File: src/rtl/przebieg_meter.sv
// Measures high time, low time and period of a single-bit waveform in iCLK cycles.
// Optional build macro PRZEBIEG_MINMAX_EN adds running min/max of the published period.
module przebieg_meter #(
  parameter int CNT_W       = 16,
  parameter int SYNC_STAGES = 2
) (
  input  logic             iCLK,
  input  logic             iRST_N,
  input  logic             iSIG,
  output logic [CNT_W-1:0] oHIGH_CNT,
  output logic [CNT_W-1:0] oLOW_CNT,
  output logic [CNT_W:0]   oPERIOD,
  output logic             oVALID,
  output logic             oSTUCK,
`ifdef PRZEBIEG_MINMAX_EN
  output logic [CNT_W:0]   oPER_MIN,
  output logic [CNT_W:0]   oPER_MAX,
`endif
  output logic             oLEVEL
);

  localparam logic [CNT_W-1:0] CNT_MAX = '1;
  localparam logic [CNT_W-1:0] CNT_ONE = {{(CNT_W-1){1'b0}}, 1'b1};

  typedef enum logic [1:0] {IDLE, ARM, HIGH, LOW} state_t;

  // Returns {saturated, cnt+1}; saturated means one more cycle cannot be counted.
  function automatic logic [CNT_W:0] satIncr(input logic [CNT_W-1:0] c);
    logic [CNT_W-1:0] nxt;
    nxt = c + CNT_ONE;
    return {(c == CNT_MAX), nxt};
  endfunction

  function automatic logic [CNT_W:0] sumPeriod(input logic [CNT_W-1:0] a,
                                               input logic [CNT_W-1:0] b);
    return {1'b0, a} + {1'b0, b};
  endfunction

  logic [SYNC_STAGES-1:0] syncChain_p0;
  logic [SYNC_STAGES-1:0] syncVld_p0;
  logic                   sLvl_p0;
  logic                   primed_p0;
  logic                   sDly_p1;
  logic                   rise_p1;
  logic                   fall_p1;
  state_t                 state_p2;
  logic [CNT_W-1:0]       cnt_p2;
  logic [CNT_W-1:0]       hiQ_p2;
  logic [CNT_W-1:0]       cntInc_p2;
  logic                   sat_p2;
  logic [CNT_W:0]         perNew_p2;

  // Stage p0: synchroniser. syncVld_p0 marks when the last stage holds a live
  // sample, so the reset-zeroed chain is never mistaken for a low level.
  always_ff @(posedge iCLK) begin
    if (!iRST_N) begin
      syncChain_p0 <= '0;
      syncVld_p0   <= '0;
    end else begin
      syncChain_p0 <= {syncChain_p0[SYNC_STAGES-2:0], iSIG};
      syncVld_p0   <= {syncVld_p0[SYNC_STAGES-2:0], 1'b1};
    end
  end

  assign sLvl_p0   = syncChain_p0[SYNC_STAGES-1];
  assign primed_p0 = syncVld_p0[SYNC_STAGES-1];
  assign oLEVEL    = sLvl_p0;

  // Stage p1: edge detection.
  always_ff @(posedge iCLK) begin
    if (!iRST_N) sDly_p1 <= 1'b0;
    else         sDly_p1 <= sLvl_p0;
  end

  assign rise_p1 = sLvl_p0 & ~sDly_p1;
  assign fall_p1 = ~sLvl_p0 & sDly_p1;

  // Stage p2: phase counting, publication and saturation.
  assign {sat_p2, cntInc_p2} = satIncr(cnt_p2);
  assign perNew_p2           = sumPeriod(hiQ_p2, cnt_p2);

  always_ff @(posedge iCLK) begin
    if (!iRST_N) begin
      state_p2  <= IDLE;
      cnt_p2    <= '0;
      hiQ_p2    <= '0;
      oHIGH_CNT <= '0;
      oLOW_CNT  <= '0;
      oPERIOD   <= '0;
      oVALID    <= 1'b0;
      oSTUCK    <= 1'b0;
`ifdef PRZEBIEG_MINMAX_EN
      oPER_MIN  <= '1;
      oPER_MAX  <= '0;
`endif
    end else begin
      oVALID <= 1'b0;
      case (state_p2)
        IDLE: begin
          if (primed_p0 && !sLvl_p0) state_p2 <= ARM;
        end
        ARM: begin
          if (rise_p1) begin
            cnt_p2   <= CNT_ONE;
            state_p2 <= HIGH;
          end
        end
        HIGH: begin
          if (fall_p1) begin
            hiQ_p2   <= cnt_p2;
            cnt_p2   <= CNT_ONE;
            state_p2 <= LOW;
          end else if (sat_p2) begin
            oSTUCK   <= 1'b1;
            state_p2 <= IDLE;
          end else begin
            cnt_p2 <= cntInc_p2;
          end
        end
        LOW: begin
          if (rise_p1) begin
            oHIGH_CNT <= hiQ_p2;
            oLOW_CNT  <= cnt_p2;
            oPERIOD   <= perNew_p2;
            oVALID    <= 1'b1;
            oSTUCK    <= 1'b0;
`ifdef PRZEBIEG_MINMAX_EN
            if (perNew_p2 < oPER_MIN) oPER_MIN <= perNew_p2;
            if (perNew_p2 > oPER_MAX) oPER_MAX <= perNew_p2;
`endif
            cnt_p2    <= CNT_ONE;
            state_p2  <= HIGH;
          end else if (sat_p2) begin
            oSTUCK   <= 1'b1;
            state_p2 <= IDLE;
          end else begin
            cnt_p2 <= cntInc_p2;
          end
        end
        default: state_p2 <= IDLE;
      endcase
    end
  end

endmodule
File: config.mk
export PLATFORM = asap7
export DESIGN_NAME = przebieg_meter
export DESIGN_NICKNAME = d
export VERILOG_FILES = /design/src/rtl/przebieg_meter.sv
export SDC_FILE = /design/constraint.sdc
export NUM_CORES = 1
export LEC_CHECK = 0
export BUFFER_PORTS_ARGS = -buffer_cell BUFx2_ASAP7_75t_R
export CORE_MARGIN = 2
export CORE_UTILIZATION = 45
export CORNER = BC
export DETAILED_ROUTE_END_ITERATION = 10
export PLACE_DENSITY = 0.65
export SLEW_MARGIN = 20
export SYNTH_ARGS = -nofsm -noshare
export SYNTH_HDL_FRONTEND = slang
export SYNTH_SLANG_ARGS = --single-unit
export TNS_END_PERCENT = 5
File: constraint.sdc
# times in ps, capacitances in fF
create_clock -name iCLK -period 335 [get_ports iCLK]
set_clock_uncertainty 20 [all_clocks]
set_input_delay 67 -clock iCLK [delete_from_list [all_inputs] [get_ports iCLK]]
set_output_delay 67 -clock iCLK [all_outputs]
set_load 0.5 [all_outputs]
==> results of run 1 <==
==> logic make-up (layout without fill, tap and decap cells) <==
| logic type | Yosys count | in the layout |
|---|---|---|
| flops | 90 | 90 |
| xor+xnor | 35 | 35 |
| simple gates | 148 | 148 |
| compound gates | 124 | 124 |
| fa+ha+maj | 8 | 8 |
| buf+inv | 130 | 157 |
==> per-layer routing <==
layer | up-vias | global-route usage (%)
M7 | - | 0
M6 | 0 | 0
M5 | 0 | 1.57
M4 | 40 | 2.33
M3 | 220 | 9.99
M2 | 2454 | 13.5
M1 | 1800 | -
==> per-stage QoR <==
step | total power (W) | area, sq um | utilization, %
2_1_floorplan | 0.000440 | 68.9 | -
3_3_place_gp | 0.000441 | 72.2 | 48.3
3_5_place_dp | 0.000441 | 72.2 | 48.3
4_1_cts | 0.000706 | 74.1 | 49.6
5_1_grt | 0.000717 | 74.1 | 49.6
6_report | 0.000701 | 74.1 | 49.6
==> cell type report <==
cell class              count  share of cell area, %
multi-input cells         315                   47.5
well taps                  90                   3.54
clock buffers              15                   2.60
flip-flops and latches     90                   35.4
repair buffers             60                   6.18
inverters                  82                   4.84
==> critical path, cell delays in order (launching register included) <==
cell      delay [ps]
DFFHQNx1          58
NOR2x1            17
FAx1              21
OA21x2            19
OAI22x1           17
AO221x1           37
AND3x1            25
OA21x2            18
OA31x2            18
==> registers in the layout, summed over array words and instances, names as in the netlist <==
name          count
oPERIOD          17
state_p2          2
sDly_p1           1
oLOW_CNT         16
oVALID            1
oHIGH_CNT        16
syncChain_p0      2
syncVld_p0        2
cnt_p2           16
oSTUCK            1
hiQ_p2           16
==> power by group through the flow <==
stage | clock, W | combinational [W] | sequential [W]
floorplan | 0 | 0.0000179 | 0.000422
global placement | 0 | 0.0000171 | 0.000424
detailed placement | 0 | 0.0000172 | 0.000424
CTS | 0.000281 | 0.0000172 | 0.000408
global route | 0.000292 | 0.0000181 | 0.000407
finish | 0.000277 | 0.0000171 | 0.000408
==> synthesized netlist by cell type, drive strengths merged <==
library cell,number,share of area (%)
OA21,20,3.0
OAI22,2,0.42
OAI21,10,1.7
AO32,2,0.34
DFFHQN,90,38
MAJ,7,1.3
OA211,64,11
FA,1,0.30
BUF,48,5.7
AO21,7,0.89
NOR3,1,0.23
AOI221,1,0.30
OR4,7,1.1
OR3,12,1.5
INV,82,5.2
NAND2,74,9.4
AO211,1,0.34
AND4,3,0.44
NOR2,8,1.0
OA31,2,0.63
OR5,4,0.68
AND3,12,1.5
OR2,8,1.0
OA22,5,1.1
AOI211,1,0.25
XNOR2,15,3.6
XOR2,20,4.7
OA222,3,0.76
AO221,4,0.85
AOI21,1,0.17
AO22,1,0.19
AND2,19,2.5
==> worst paths after layout <==
path                               from                    endpoint  slack, ps
min reg2reg  syncChain_p0[0]$_SDFF_PN0_  syncChain_p0[1]$_SDFF_PN0_         22
max              cnt_p2[0]$_SDFFE_PN0P_    oPERIOD[14]$_SDFFE_PN0P_         75
min                                iSIG  syncChain_p0[0]$_SDFF_PN0_          8
max reg2reg      cnt_p2[0]$_SDFFE_PN0P_    oPERIOD[14]$_SDFFE_PN0P_         75
==> impl_metrics.py, run 1 <==
metrics = {
    "timing": {
        "final_max_slew_viol_count": 0,
        "slew_headroom_pct": 70.4,
        "tightest_slew_ps": 94.7,
        "post-route-period-util_pct": 77.6,
        "setup_slack_ps": 75.2,
        "layout_min_cycle_time_ps": 260,
        "tns_ps": 0,
        "fmax_mhz": 3850,
        "holdWs_ps": 8.01,
        "finalSetupViolCount": 0,
        "hold_viol": 0,
        "rsz0062_at_grt": "false",
    },
    "drt": {
        "top_layer": "M5",
        "post_drt_via_cell_ratio": 6.92,
        "drt_pre_antenna_iters": 3,
        "vias": 4514,
        "wl_m2_microns": 540,
        "drt-total-wl_microns": 1220,
        "ant_nets": 0,
        "wl_per_cell_microns": 1.88,
        "drtIter0Drc": 143,
        "m3_length_microns": 542,
        "wl_m4_microns": 108,
        "post-route-drc-count": 0,
    },
    "final_layout": {
        "area_delta_synth_final_pct": 7.53,
        "seq_area_sq_um": 26.2,
        "nets": 562,
        "final_cell_mix": "DFFHQNx1, INVx1, NAND2x1",
        "fillers": 768,
        "drive_above_1_share_pct": 42.7,
        "multi_input_area_sq_um": 35.2,
        "instances_no_fill": 652,
        "diodes": 0,
        "final_common_cell": "DFFHQNx1",
    },
    "cts": {
        "cts_setup_buffers": 0,
        "cts_root_buf": "BUFx4",
        "clkLatencyLatePin_ps": 49,
        "numCtsBuffers": 9,
        "cts_hold_buf": 0,
        "cts_resized": 0,
        "path_clk_slew_ps": 20,
        "htreeDepth": 3,
        "tritoncts": "done",
        "cts_num_sinks": 90,
        "ctsLongestPathBuffers": 2,
    },
    "setup_path": {
        "reg2reg_depth": 8,
        "setup.worst_path.start_class": "flip-flop",
        "cp.required_ps": 356,
        "endpoint_kind": "flip-flop",
        "worstSetupPathType": "flip-flop to flip-flop",
        "cp_max_fo": 8,
        "arrival_ps": 281,
    },
    "placement": {
        "place_inst": 637,
        "place_ws_ps": 74.7,
        "gp_congestion": 0.550,
        "dp_hpwl_microns": 905,
        "io_buffers": 54,
    },
    "floorplan": {
        "die_width_microns": 16.4,
        "fp.dieArea_sq_um": 268,
        "die_h_microns": 16.4,
        "start_util_pct": 46.1,
        "core_area_sq_um": 150,
        "io-pin-count": 55,
        "core.rowCount": 45,
    },
    "global_routing": {
        "grt_util_all_layers_pct": 5.58,
        "grt_pass1_vias": 3975,
        "grt_max_degree": 42,
        "grt_overflow": 0,
        "grt_pass1_wl_microns": 1940,
    },
    "power_and_ir_drop": {
        "internal-power_w": 0.000554,
        "power_density_nw_per_um2": 9460,
        "swShare_pct": 21.0,
        "p_switching_w": 0.000147,
        "leakagePower_nw": 50.7,
        "p_comb_share_pct": 2.4,
        "vdd_drop_max_uv": 2250,
        "p_seq_share_pct": 58.1,
        "clock_power_share_pct": 39.5,
    },
    "outcome": {
        "status": "finished clean",
    },
    "synthesis": {
        "synth-simple-area-share_pct": 19.5,
        "synth_compound_area_share_pct": 21.7,
        "synthAdderAreaFrac_pct": 1.63,
        "synth_nets": 539,
        "syn_inst": 535,
        "synth_xor_area_share_pct": 8.25,
        "yosys_warnings": 1,
        "synth_comb_area_leader": "compound AO/OA/AOI/OAI gates",
        "synth_cell_type_count": 41,
        "syn_area_per_cell_sq_um": 0.129,
        "ys_ff_latch": 90,
        "synth-seq-area-share_pct": 38.1,
        "syn_area_sq_um": 68.9,
    },
    "worst_hold_path": {
        "min_path_type": "primary input to flip-flop",
        "hold_depth": 2,
    },
    "job": {
        "cap_violations": 0,
    },
}
No activity file was read; power rests on OpenSTA's default activity.
==> run 2: changes to the inputs <==
clock period = 270 ps   (was 335 ps; I/O delays follow)
==> impl_metrics.py, run 2 (synthesis gave the netlist of run 1 again) <==
metrics = {
    "global_routing": {
        "grt_use_m2_pct": 13.9,
        "grt_overflow": 0,
        "grt_util_all_layers_pct": 5.85,
        "grt_max_degree": 35,
        "grt_pass1_vias": 4127,
        "use_m3_pct": 10.6,
        "m4_usage_pct": 2.30,
        "grt.busiest_layer": "M2",
        "grt_pass1_wl_microns": 2020,
    },
    "power_and_ir_drop": {
        "internal-power_w": 0.000650,
        "p_seq_share_pct": 60.6,
        "vdd_drop_max_uv": 3070,
        "clock_power_share_pct": 36.6,
        "total_power_w": 0.000833,
        "p_switching_w": 0.000183,
        "swShare_pct": 22.0,
        "p_comb_share_pct": 2.8,
        "leakagePower_nw": 52.9,
        "power_density_nw_per_um2": 11000,
    },
    "floorplan": {
        "core.rowCount": 45,
        "fp.dieArea_sq_um": 268,
        "core_area_sq_um": 150,
        "die_h_microns": 16.4,
        "io-pin-count": 55,
        "start_util_pct": 46.1,
        "die_width_microns": 16.4,
    },
    "drt": {
        "post_drt_via_cell_ratio": 6.79,
        "drt_pre_antenna_iters": 4,
        "post-route-drc-count": 0,
        "drt-total-wl_microns": 1260,
        "wl_per_cell_microns": 1.88,
        "wl_m4_microns": 104,
        "ant_nets": 0,
        "m3_length_microns": 554,
        "vias": 4555,
        "wl_m2_microns": 562,
        "drtIter0Drc": 129,
    },
    "setup_path": {
        "setup.worst_path.start_class": "flip-flop",
        "crit_slowest_cell": "DFFHQNx1",
        "worstSetupPathType": "flip-flop to flip-flop",
        "endpoint_kind": "flip-flop",
        "cp_max_fo": 4,
        "cp.required_ps": 292,
        "path_cells": "INVx1 > FAx1 > OA21x2 > OAI22x1 > AO221x1 > AND3x1 > OA21x2 > OA31x2",
        "arrival_ps": 271,
        "path_common_cell": "OA21x2",
        "max_stage_delay_ps": 47,
        "critPathBufInv": 1,
        "crit_family": "compound AO/OA/AOI/OAI gates",
    },
    "final_layout": {
        "final_util_pct": 50.4,
        "top_register": "oPERIOD",
        "nets": 580,
        "multi_input_area_sq_um": 35.2,
        "final_common_cell": "DFFHQNx1",
        "final_cell_mix": "DFFHQNx1, INVx1, NAND2x1",
        "largest_reg_flops": 17,
        "area_delta_synth_final_pct": 9.35,
        "diodes": 0,
        "instances_no_fill": 671,
        "seq_area_sq_um": 26.2,
        "drive_above_1_share_pct": 44.6,
        "fillers": 822,
    },
    "cts": {
        "cts_root_buf": "BUFx4",
        "clkLatencyLatePin_ps": 49,
        "path_clk_slew_ps": 19,
        "numCtsBuffers": 9,
        "cts_num_sinks": 90,
        "htreeDepth": 3,
        "cts_setup_buffers": 0,
        "tritoncts": "done",
        "ctsLongestPathBuffers": 2,
    },
    "placement": {
        "dp_hpwl_microns": 960,
        "place_inst": 654,
        "gp_congestion": 0.559,
        "io_buffers": 54,
    },
    "timing": {
        "hold_viol": 0,
        "layout_min_cycle_time_ps": 250,
        "tns_ps": 0,
        "slew_headroom_pct": 77.1,
        "fmax_mhz": 4000,
        "finalSetupViolCount": 0,
        "final_max_slew_viol_count": 0,
        "tightest_slew_ps": 73.2,
        "holdWs_ps": 7.17,
        "rsz0062_at_grt": "false",
        "post-route-period-util_pct": 92.5,
    },
    "outcome": {
        "status": "finished clean",
    },
    "job": {
        "cap_violations": 0,
    },
    "worst_hold_path": {
        "min_path_type": "primary input to flip-flop",
    },
}
-- run 2: cell count changes in the layout (fill, tap and decap cells not counted), sizes merged --
cell and delta:
BUF +18, INV +1
-- run 2: final timing paths --
check,startpoint,end,slack (ps),depth (start not counted)
worst min register to register,syncChain_p0[0]$_SDFF_PN0_,syncChain_p0[1]$_SDFF_PN0_,20,2
worst max-delay path,hiQ_p2[1]$_SDFFE_PN0P_,oPERIOD[14]$_SDFFE_PN0P_,20,8
worst max register to register,hiQ_p2[1]$_SDFFE_PN0P_,oPERIOD[14]$_SDFFE_PN0P_,20,8
worst min-delay path,iSIG,syncChain_p0[0]$_SDFF_PN0_,7,3
-- run 2: metal layers --
layer / up-vias / share of wire (%)
M4: 40 / 8.3
M2: 2478 / 45
M7: - / 0
M6: 0 / 0
M1: 1836 / -
M3: 201 / 44
M5: 0 / 3.0
-- run 2: what timing repair did --
item                                   CTS  global route
endpoints found under the hold margin    1             0
gates resized for setup                  0             0
hold buffers                             1             0
-- run 2: layout make-up --
cell class	count	area share, %
clock buffers	15	2.13
well taps	90	3.48
repair buffers	78	8.06
clock inverters	1	0.0967
multi-input cells	315	46.7
inverters	82	4.76
flip-flops and latches	90	34.8
-- run 2: worst reg2reg max path, delay by kind of cell, from the launching register on --
family	cells	stage delay [ps]
compound gates	5	109
fa+ha+maj	1	23
buf+inv	1	18
flops	1	47
simple gates	1	26
-- run 2: power groups by stage --
stage | Clock, W | Combinational [W] | Sequential [W]
2_1_floorplan | 0 | 0.0000222 | 0.000523
3_3_place_gp | 0 | 0.0000228 | 0.000525
3_5_place_dp | 0 | 0.0000231 | 0.000525
4_1_cts | 0.000309 | 0.0000235 | 0.000505
5_1_grt | 0.000324 | 0.0000245 | 0.000504
6_report | 0.000305 | 0.0000233 | 0.000505
-- run 2: metrics by stage --
stage	setup WS [ps]	area (sq um)
after floorplan	25.9	68.9
after global placement	22.0	73.6
after detailed placement	18.5	73.6
after CTS	20.5	75.4
after global routing	12.5	75.4
final	20.2	75.4
